==> src/rtl/usr_pkg.sv <==
// Shared types for the universal shift register.
package usr_pkg;

   typedef enum logic [1:0] {
      USR_HOLD = 2'b00,
      USR_SHR  = 2'b01,
      USR_SHL  = 2'b10,
      USR_LOAD = 2'b11
   } usr_mode_e;

endpackage : usr_pkg

==> src/rtl/usr_word_counter.sv <==
// Mod-WIDTH shift counter with a registered one-cycle wrap pulse.
// clr wins over inc; with neither asserted the count holds and the pulse drops.
module usr_word_counter #(
   parameter int WIDTH = 8,
   parameter int CNT_W = $clog2(WIDTH)
) (
   input  logic             clk,
   input  logic             reset_n,
   input  logic             clr,
   input  logic             inc,
   output logic [CNT_W-1:0] cnt,
   output logic             wrap
);

   localparam logic [CNT_W-1:0] LAST = CNT_W'(WIDTH - 1);
   localparam logic [CNT_W-1:0] ONE  = CNT_W'(1);

   // Count completed shifts; wrap at WIDTH-1 so non-power-of-two widths close words correctly.
   always_ff @(posedge clk or negedge reset_n) begin
      if (!reset_n) begin
         cnt  <= '0;
         wrap <= 1'b0;
      end else if (clr) begin
         cnt  <= '0;
         wrap <= 1'b0;
      end else if (inc) begin
         if (cnt == LAST) begin
            cnt  <= '0;
            wrap <= 1'b1;
         end else begin
            cnt  <= cnt + ONE;
            wrap <= 1'b0;
         end
      end else begin
         wrap <= 1'b0;
      end
   end

endmodule : usr_word_counter

==> src/rtl/univ_shift_reg.sv <==
// WIDTH-bit universal register: hold, shift right, shift left, parallel load,
// with synchronous clear/set and a word-completion counter for SIPO/PISO use.
module univ_shift_reg
   import usr_pkg::*;
#(
   parameter int               WIDTH     = 8,
   parameter logic [WIDTH-1:0] RESET_VAL = '0,
   parameter int               CNT_W     = $clog2(WIDTH)
) (
   input  logic             clk,
   input  logic             reset_n,
   input  logic             clr,
   input  logic             set,
   input  logic             en,
   input  logic [1:0]       mode,
   input  logic             sin_r,
   input  logic             sin_l,
   input  logic [WIDTH-1:0] d,
   output logic [WIDTH-1:0] q,
   output logic             sout_r,
   output logic             sout_l,
   output logic [CNT_W-1:0] shift_cnt,
   output logic             word_done
);

   usr_mode_e mode_e;
   logic      do_shift;
   logic      cnt_clr;

   assign mode_e = usr_mode_e'(mode);

   // A shift only counts when it actually executes, i.e. not overridden by clr/set.
   assign do_shift = !clr && !set && en && ((mode_e == USR_SHR) || (mode_e == USR_SHL));
   // A load starts a fresh word, as do clear and set.
   assign cnt_clr  = clr || set || (en && (mode_e == USR_LOAD));

   // Register datapath: clr > set > enabled mode operation > hold.
   always_ff @(posedge clk or negedge reset_n) begin
      if (!reset_n) begin
         q <= RESET_VAL;
      end else if (clr) begin
         q <= '0;
      end else if (set) begin
         q <= '1;
      end else if (en) begin
         case (mode_e)
            USR_SHR:  q <= {sin_r, q[WIDTH-1:1]};
            USR_SHL:  q <= {q[WIDTH-2:0], sin_l};
            USR_LOAD: q <= d;
            default:  q <= q;
         endcase
      end
   end

   assign sout_r = q[0];
   assign sout_l = q[WIDTH-1];

   usr_word_counter #(
      .WIDTH (WIDTH),
      .CNT_W (CNT_W)
   ) u_word_counter (
      .clk     (clk),
      .reset_n (reset_n),
      .clr     (cnt_clr),
      .inc     (do_shift),
      .cnt     (shift_cnt),
      .wrap    (word_done)
   );

endmodule : univ_shift_reg
==> config.mk <==
export PLATFORM = asap7
export DESIGN_NAME = univ_shift_reg
export DESIGN_NICKNAME = d
export VERILOG_FILES = /design/src/rtl/usr_pkg.sv /design/src/rtl/usr_word_counter.sv /design/src/rtl/univ_shift_reg.sv
export SDC_FILE = /design/constraint.sdc
export NUM_CORES = 1
export LEC_CHECK = 0
export BUFFER_PORTS_ARGS = -buffer_cell BUFx2_ASAP7_75t_R
export CELL_PAD_IN_SITES_DETAIL_PLACEMENT = 1
export CELL_PAD_IN_SITES_GLOBAL_PLACEMENT = 1
export CORE_MARGIN = 2
export CORE_UTILIZATION = 39
export CORNER = BC
export DETAILED_ROUTE_END_ITERATION = 10
export PLACE_DENSITY_LB_ADDON = 0.12
export SETUP_SLACK_MARGIN = 40.0
export SYNTH_ARGS = -nofsm -noshare
export SYNTH_HDL_FRONTEND = slang
export SYNTH_SLANG_ARGS = --single-unit
==> constraint.sdc <==
# times in ps, capacitances in fF
create_clock -name clk -period 170 [get_ports clk]
set_clock_uncertainty 15 [all_clocks]
set_input_delay 34 -clock clk [delete_from_list [all_inputs] [get_ports clk]]
set_output_delay 34 -clock clk [all_outputs]
set_load 3 [all_outputs]
==> run_results.csv, run 1 <==
group,metric,value,unit
synthesis,synth-seq-area-share,37.9,%
detailed_routing,post_drt_via_cell_ratio,5.67,
final_layout,finalNonFillerCells,195,
timing,slew_headroom,87.1,%
grt,grt_util_all_layers,4.87,%
hold_path,hold_class,"input pin to flop",
die,die_w,9.55,µm
run,max-cap-violations,0,
synthesis,syn_avg_cell_area,0.138,µm²
critical_path,crit_type,"flop to output port",
timing,tightestPinTransition,41.1,ps
power_and_ir_drop,power-per-cell-area,13900,nW/µm²
final_layout,multi_input_area,6.17,µm²
final_layout,n_antenna_cell,0,
synthesis,synthAdderAreaFrac,0,%
final_layout,finish.instance_area,18.9,µm²
timing,fin_crit,153,ps
clock_network,cts_buffer_depth,2,
detailed_routing,wire_per_inst,1.89,µm
final_layout,syn_to_final_growth,57.5,%
clock_network,clk_latency,30,ps
synthesis,synth-compound-area-share,30.6,%
synthesis,postSynthCellCount,87,
final_layout,mostFrequentLayoutCells,"38 x BUFx3, 21 x BUFx2, 14 x INVx1",
power_and_ir_drop,max-vdd-ir-drop,6820,µV
grt,grt_pass1_wl,559,µm
clock_network,numCtsBuffers,3,
final_layout,fill_cells,227,
power_and_ir_drop,p_leak,0.0101,µW
critical_path,worstPathRequired,121,ps
detailed_routing,drtIter0Drc,9,
placed_design,gp_congestion,0.505,
final_layout,seqCellArea,4.55,µm²
critical_path,critPathLaunchType,"flop",
detailed_routing,routed_wl,369,µm
clock_network,root_buffer,"BUFx2",
die,dieArea,91.2,µm²
hold_path,worstHoldStart,"clr",
synthesis,synth_area_leaders,"DFFASRHQNx1 38%, AOI221x1 10%, OA211x2 7.8%",
timing,finalHoldViolations,0,
timing,fmax,6.52,GHz
detailed_routing,dr_total_vias,1106,
die,core,28.0,µm²
critical_path,reg2reg_from,"u_word_counter.cnt[0]",
synthesis,ys_warn_count,1,
timing,rsz0062_at_grt,"true",
synthesis,synth_xor_area_share,2.91,%
timing,totalNegativeSetupSlack,0,ps
grt,grt_pass1_vias,1095,
placed_design,place_area,16.0,µm²
critical_path,worstSetupStartpoint,"q[6]",
synthesis,syn_area,12.0,µm²
synthesis,synth_comb_area_leader,"compound AO/OA/AOI/OAI gates",
clock_network,cts_num_sinks,12,
die,initial_core_util,42.9,%
detailed_routing,drc,0,
detailed_routing,first_pass_iters,2,
die,die_h,9.55,µm
final_layout,final_common_cell,"BUFx3",
timing,fin_crit_sh,90.2,%
critical_path,critPathCaptureType,"output port",
grt,grt_start_max_net_pins,13,
critical_path,cp_max_fo,2,
clock_network,clk_transition_reported_paths,17,ps
synthesis,synth_top_area_share,37.9,%
placed_design,place_inst,167,
run_status,status,"complete, no violations",
die,rows,19,
grt,grt_overflow,0,
final_layout,nets,176,
power_and_ir_drop,total_power,262,µW
synthesis,synth-simple-area-share,16.9,%
detailed_routing,ant_nets,0,
placed_design,dp_hpwl,256,µm
synthesis,yosysTopAreaCell,"DFFASRHQNx1",
clock_network,htree_levels,1,
timing,finalSetupViolations,0,
clock_network,cts_tree,"done",
die,pin_count,31,
final_layout,drive_above_1_share,54.1,%
timing,final_max_slew_viol_count,0,
critical_path,timing.critical_path.arrival,104,ps
synthesis,synth-seq-cells,12,
synthesis,synth.distinct_cells,21,
placed_design,numPortBuffers,30,
## layer usage
metal  GRT usage (%)  wire length (µm)  share of wire [%]
M7                 0                 0                  0
M6                 0                 0                  0
M5              1.65                19                5.1
M4              2.04                35                9.5
M3              10.1               182                 49
M2              9.84               132                 36
## critical path, cell delays in order (launching register included)
cell	delay, ps
DFFASRHQNx1	49
INVx1	10
BUFx3	15
## registers in the layout (all words and copies together), names as in the netlist
name / count
u_word_counter.wrap: 1
u_word_counter.cnt: 3
q: 8
## per-stage QoR
step | worst slack [ps] | utilization [%] | hold slack (ps)
finish | 16.6 | 67.6 | 11.2
global route | 13.9 | 67.6 | 9.95
CTS | 17.2 | 66.1 | 1.44
detailed placement | 4.47 | 57.1 | 23.3
global placement | 6.13 | 57.1 | 22.8
floorplan | 7.98 | - | 2.10
## power breakdown
group,internal [µW],switching [µW],leakage (µW)
sequential,81.2,4.98,0.00132
combinational,62.2,55.6,0.00868
clock,23.9,34.5,0.000130
## Yosys cell counts (all sizes together)
cell and number:
AND3 2, AOI211 2, OA31 1, BUF 6, AND2 2, OR5 1
XNOR2 2, NOR2 5, AOI221 6, DFFASRHQN 12, OR2 1, NAND2 9
TIEHI 1, OA21 3, INV 18, AO21 6, AOI21 1, OR4 1
OA211 8
## worst paths after layout
| kind | end | cells after the start | slack, ps |
|---|---|---|---|
| min in group asynchronous | u_word_counter.cnt[1] | 3 | 13 |
| hold reg to reg | u_word_counter.wrap | 2 | 38 |
| setup / recovery | q[6] | 2 | 17 |
| hold / removal | u_word_counter.cnt[0] | 3 | 11 |
| setup reg to reg | u_word_counter.cnt[2] | 4 | 18 |
| max in group asynchronous | q[6] | 3 | 115 |
## layout make-up
cell class / count / area share (%)
Tie cell: 12 / 2.77
Timing Repair Buffer: 62 / 29.1
Multi-Input combinational cell: 50 / 32.6
Clock buffer: 3 / 1.16
Tap cell: 38 / 5.86
Sequential cell: 12 / 24.0
Inverter: 18 / 4.47
## logic make-up (layout without fill, tap and decap cells)
| family | after synthesis | after routing |
|---|---|---|
| buffers and inverters | 24 | 83 |
| AO/OA/AOI/OAI | 27 | 27 |
| flip-flops | 12 | 12 |
| AND/OR/NAND/NOR | 21 | 21 |
| other | 1 | 12 |
| XOR/XNOR | 2 | 2 |
## repair_timing
| action | 4_1_cts | 5_1_grt |
|---|---|---|
| endpoints found under the setup margin | 24 | 25 |
| pin swaps | 3 | 1 |
| hold buffers | 1 | 1 |
| cloned | 0 | 0 |
| endpoints found under the hold margin | 12 | 1 |
| resized for setup | 18 | 3 |
| setup buffers | 21 | 2 |
Note: power is estimated with default switching activity, not from simulation.
==> run 2, diff against run 1 <==
ABC_AREA = 1   (was default)
CORE_UTILIZATION = 40   (was 39)
==> run 2 against run 1 <==
Worst setup slack worse by 1.4 ps. Register-to-register slack better by 7 ps. Worst hold slack worse by 10 ps. Via count up 9.6%. Maximum frequency down 0.87%. Highest routed layer unchanged. First-iteration DRC count down 56%. Sequential share of layout area down 4.0 points. Global-route usage down 0.11 points. Design area up 20%. Clock power up 50%.
==> run_results.csv, run 2 <==
group,metric,value,unit
die,die_w,9.84,µm
timing,slew_headroom,84.9,%
final_layout,reg.largest.list,"q x8, u_word_counter.cnt x3, u_word_counter.wrap x1",
detailed_routing,wl_m4,34,µm
critical_path,critPathCaptureType,"output port",
final_layout,n_antenna_cell,0,
synthesis,postSynthCellCount,97,
synthesis,yosysTopAreaCell,"DFFASRHQNx1",
power_and_ir_drop,p_leak,0.0131,µW
run,max-cap-violations,0,
final_layout,fill_cells,261,
timing,fin_crit_sh,91.0,%
timing,finalHoldViolations,0,
synthesis,ys_warn_count,1,
final_layout,finalNonFillerCells,217,
detailed_routing,post_drt_via_cell_ratio,5.59,
placed_design,numPortBuffers,30,
detailed_routing,wl_m3,202,µm
clock_network,numCtsBuffers,3,
synthesis,synth.distinct_cells,21,
final_layout,mostFrequentLayoutCells,"29 x BUFx3, 23 x BUFx6f, 17 x BUFx2",
detailed_routing,drtIter0Drc,4,
synthesis,synthArstFlopShare,100,%
die,initial_core_util,41.7,%
hold_path,hold_class,"input pin to asynchronous set/reset pin",
synthesis,syn_avg_cell_area,0.141,µm²
critical_path,critPathLaunchType,"flop",
timing,totalNegativeSetupSlack,0,ps
grt,grt_pass1_vias,1168,
timing,fmax,6.46,GHz
synthesis,synth-seq-cells,12,
detailed_routing,first_pass_iters,2,
final_layout,seqCellArea,4.55,µm²
clock_network,clk_transition_reported_paths,19,ps
detailed_routing,dr_total_vias,1212,
final_layout,drive_above_1_share,54.3,%
die,dieArea,96.9,µm²
critical_path,crit_type,"flop to output port",
detailed_routing,routed_wl,401,µm
placed_design,dp_hpwl,268,µm
final_layout,largest_reg_flops,8,
detailed_routing,drc,0,
run_status,status,"complete, no violations",
die,die_h,9.84,µm
placed_design,gp_congestion,0.481,
placed_design,place_inst,183,
clock_network,htree_levels,1,
grt,grt_pass1_wl,601,µm
clock_network,cts_num_sinks,12,
grt,grt_overflow,0,
timing,tightestPinTransition,48.3,ps
synthesis,synth-seq-area-share,33.3,%
synthesis,synth-main-ff-cell,"DFFASRHQNx1",
synthesis,synth_top_area_share,33.3,%
synthesis,synth_area_leaders,"DFFASRHQNx1 33%, NAND3x1 9.4%, OAI21x1 9.4%",
synthesis,syn_area,13.7,µm²
final_layout,multi_input_area,8.05,µm²
timing,rsz0062_at_grt,"true",
detailed_routing,wire_per_inst,1.85,µm
synthesis,yosys-top-cells-count,"14 x INVx1, 12 x DFFASRHQNx1, 11 x OAI21x1",
die,rows,21,
synthesis,synth_most_common_cell,"INVx1",
final_layout,nets,193,
timing,final_max_slew_viol_count,0,
detailed_routing,ant_nets,0,
critical_path,cp_max_fo,2,
final_layout,syn_to_final_growth,66.2,%
clock_network,cts_buffer_depth,2,
critical_path,worstPathRequired,121,ps
timing,fin_crit,155,ps
clock_network,clk_latency,30,ps
power_and_ir_drop,power-per-cell-area,14900,nW/µm²
grt,grt_util_all_layers,4.76,%
clock_network,root_buffer,"BUFx2",
critical_path,timing.critical_path.arrival,106,ps
grt,grt_start_max_net_pins,13,
final_layout,top_register,"q",
timing,finalSetupViolations,0,
die,core,32.8,µm²
final_layout,final_common_cell,"BUFx3",
detailed_routing,wl_m2,150,µm
power_and_ir_drop,max-vdd-ir-drop,11800,µV
die,pin_count,31,
clock_network,cts_tree,"done",
run 2: repair_timing:
item / CTS / global route
endpoints found under the setup margin: 23 / 24
hold endpoints to repair: 12 / 0
setup buffers: 20 / 8
resized for setup: 46 / 8
cloned: 0 / 1
hold buffers: 1 / 0
pin swaps: 16 / 11
run 2: worst max-delay path, stage by stage, from the launching register on:
cell         delay [ps]
DFFASRHQNx1          45
INVx1                12
BUFx3                16
run 2: kinds of logic (layout without fill, tap and decap cells):
logic type      count (synthesis)  after routing  synth area share [%]
compound gates                 29             29                  25.8
xor+xnor                        3              3                  3.52
buf+inv                        21             88                  9.71
flops                          12             12                  33.3
other cells                     1             12                 0.320
simple gates                   31             31                  27.3
run 2: path summary, 6_finish.rpt:
| kind | from | endpoint | slack, ps | depth (start not counted) |
|---|---|---|---|---|
| max | u_word_counter.cnt[1] | shift_cnt[1] | 15 | 2 |
| min | reset_n | q[2] | 0.9 | 2 |
| max reg2reg | q[5] | q[4] | 25 | 6 |
| min in group clk | sin_l | q[0] | 5 | 3 |
| max in group asynchronous | reset_n | q[0] | 130 | 2 |
| min reg2reg | u_word_counter.cnt[1] | u_word_counter.cnt[1] | 51 | 4 |
run 2: through the flow:
| step | instance area [µm²] | power, µW | hold WS, ps | util (%) | setup WS, ps |
|---|---|---|---|---|---|
| 4_1_cts | 21.7 | 326 | 1.15 | 66.2 | 17.8 |
| 6_report | 22.7 | 339 | 0.859 | 69.3 | 15.3 |
| 5_1_grt | 22.7 | 350 | 1.46 | 69.3 | 10.7 |
| 2_1_floorplan | 14.4 | 164 | 2.10 | - | 26.1 |
| 3_3_place_gp | 17.7 | 192 | 23.4 | 54.1 | 3.36 |
| 3_5_place_dp | 17.7 | 193 | 23.3 | 54.1 | 2.13 |
run 2: cell type report:
cell class / instances / share of cell area (%)
Tie cell: 12 / 2.31
Tap cell: 42 / 5.39
Multi-Input combinational cell: 63 / 35.5
Timing Repair inverter: 1 / 0.257
Inverter: 16 / 3.85
Sequential cell: 12 / 20.0
Clock buffer: 4 / 1.73
Timing Repair Buffer: 67 / 31.0
run 2: power by group:
group          total (µW)  internal (µW)  switching, µW  leakage (µW)
combinational         165           86.7           78.4        0.0115
sequential           86.1           81.9           4.15       0.00130
clock                87.8           50.1           37.8      0.000283
total                 339            219            120        0.0131
run 2: metal layers:
layer | up-vias | share of wire (%) | GRT usage [%]
M1 | 465 | - | -
M5 | 0 | 3.5 | 1.34
M4 | 15 | 8.5 | 2.19
M6 | 0 | 0 | 0
M2 | 669 | 37 | 10.7
M7 | - | 0 | 0
M3 | 63 | 50 | 9.00
==> run 3, diff against run 2 <==
CORE_MARGIN = 1.5   (was 2)
==> run 3 against run 2 <==
Global-route usage is 0.99 points higher. Largest power group unchanged. Cell count decreased by 2.3%. Clock power shrank 33%. Sequential share of layout area rose by 0.60 points. Wire length fell by 7.2%. Total power fell by 11%. Design area fell by 2.9%. Worst setup slack better by 0.94 ps. Worst hold slack gained 0.71 ps. Critical endpoint is now shift_cnt[0]. Via count decreased by 5.2%. Register-to-register slack got worse by 3 ps.
==> run_results.csv, run 3 (synthesis results as in run 2) <==
group,metric,value,unit
timing,fin_crit_sh,90.5,%
die,die_h,8.84,µm
critical_path,worstPathRequired,121,ps
power_and_ir_drop,p_leak,0.0127,µW
placed_design,gp_congestion,0.477,
die,pin_count,31,
detailed_routing,drc,0,
die,dieArea,78.2,µm²
timing,fmax,6.50,GHz
clock_network,cts_tree,"done",
run,max-cap-violations,0,
power_and_ir_drop,p_sw_share,38.2,%
power_and_ir_drop,combPwrFrac,51.8,%
grt,grt_overflow,0,
detailed_routing,wire_per_inst,1.75,µm
grt,grt_pass1_wl,568,µm
power_and_ir_drop,internal-power,186,µW
detailed_routing,post_drt_via_cell_ratio,5.42,
critical_path,critPathCaptureType,"output port",
final_layout,mostFrequentLayoutCells,"25 x BUFx3, 22 x BUFx6f, 18 x BUFx2",
critical_path,rrSetupSlack,22,ps
final_layout,largest_reg_flops,8,
clock_network,cts_buffer_depth,2,
final_layout,syn_to_final_growth,61.4,%
final_layout,top_register,"q",
detailed_routing,drtIter0Drc,9,
final_layout,reg.largest.list,"q x8, u_word_counter.cnt x3, u_word_counter.wrap x1",
critical_path,reg2reg_from,"q[7]",
timing,slew_headroom,86.3,%
power_and_ir_drop,max-vdd-ir-drop,7880,µV
timing,totalNegativeSetupSlack,0,ps
final_layout,drive_above_1_share,52.9,%
die,initial_core_util,41.3,%
die,rows,21,
die,die_w,8.84,µm
die,core,33.1,µm²
timing,tightestPinTransition,43.7,ps
grt,grt_util_all_layers,5.76,%
grt,grt_pass1_vias,1184,
final_layout,final_common_cell,"BUFx3",
critical_path,crit_type,"flop to output port",
timing,finalSetupViolations,0,
timing,rsz0062_at_grt,"true",
run_status,status,"complete, no violations",
detailed_routing,first_pass_iters,2,
power_and_ir_drop,p_sw,115,µW
detailed_routing,routed_wl,372,µm
grt,grt_start_max_net_pins,13,
critical_path,critPathLaunchType,"flop",
detailed_routing,ant_nets,0,
clock_network,clk_transition_reported_paths,17,ps
power_and_ir_drop,seqPwrFrac,28.6,%
clock_network,cts_num_sinks,12,
hold_path,hold_class,"input pin to asynchronous set/reset pin",
power_and_ir_drop,p_clk_share,19.6,%
power_and_ir_drop,power-per-cell-area,13700,nW/µm²
critical_path,timing.critical_path.arrival,105,ps
placed_design,numPortBuffers,30,
timing,finalHoldViolations,0,
timing,final_max_slew_viol_count,0,
placed_design,dp_hpwl,254,µm
clock_network,root_buffer,"BUFx2",
final_layout,nets,189,
critical_path,worstSetupStartpoint,"u_word_counter.cnt[0]",
clock_network,numCtsBuffers,3,
critical_path,cp_max_fo,2,
detailed_routing,dr_total_vias,1149,
final_layout,n_antenna_cell,0,
clock_network,htree_levels,1,
final_layout,final_util,66.7,%
timing,fin_crit,154,ps
clock_network,clk_latency,30,ps
[run 3: cell types whose count changed in the layout (fill, tap and decap cells not counted)]
cell and change:
AND2x4 -1, BUFx6f -1, BUFx2 +1, BUFx3 -4, AND2x2 +1, BUFx8 -1
[run 3: per-layer routing]
metal	global-route usage (%)	routed length [µm]	vias to the layer above
M4	2.27	25	15
M1	-	-	456
M7	0	0	-
M6	0	0	0
M5	2.06	12	0
M3	12.3	208	49
M2	11.3	126	629
[run 3: stage by stage]
stage               power, µW  hold WS, ps  instances  cell area, µm²  setup slack, ps
floorplan                 164         2.10        108            14.4             26.1
global placement          191         23.4        182            17.7             4.09
detailed placement        192         23.4        182            17.7             1.40
CTS                       284         1.77        200            20.5             17.6
global route              312         2.80        212            22.0             12.8
finish                    302         1.57        212            22.0             16.2
[run 3: final timing paths]
kind / to / cells past startpoint
max in group asynchronous: q[2] / 2
min in group clk: q[0] / 3
max: shift_cnt[0] / 2
min: q[1] / 2
min reg2reg: u_word_counter.cnt[2] / 4
max reg2reg: q[6] / 6
[run 3: power by group through the flow]
stage | clock (µW) | sequential, µW | combinational (µW)
floorplan | 0 | 86.2 | 78.3
global placement | 0 | 86.3 | 105
detailed placement | 0 | 86.5 | 106
CTS | 58.7 | 86.4 | 139
global route | 61.7 | 86.6 | 163
finish | 59.2 | 86.2 | 156
[run 3: layout make-up]
cell class                      instances  area [µm²]
Fill cell                             269        11.0
Multi-Input combinational cell         63        7.99
Timing Repair Buffer                   63        6.60
Sequential cell                        12        4.55
Tap cell                               42        1.22
Inverter                               16       0.875
Tie cell                               12       0.525
Clock buffer                            3       0.219
Timing Repair inverter                  1      0.0583
[run 3: timing repair]
item / 4_1_cts / 5_1_grt
hold buffers: 1 / 0
pin swaps: 11 / 9
endpoints found under the setup margin: 24 / 25
gates resized for setup: 40 / 9
cloned: 0 / 1
setup buffers: 14 / 11
hold endpoints to repair: 12 / 0
[run 3: critical path, cell delays in order (launching register included)]
cell and delay (ps):
DFFASRHQNx1 45, INVx1 12, BUFx3 16
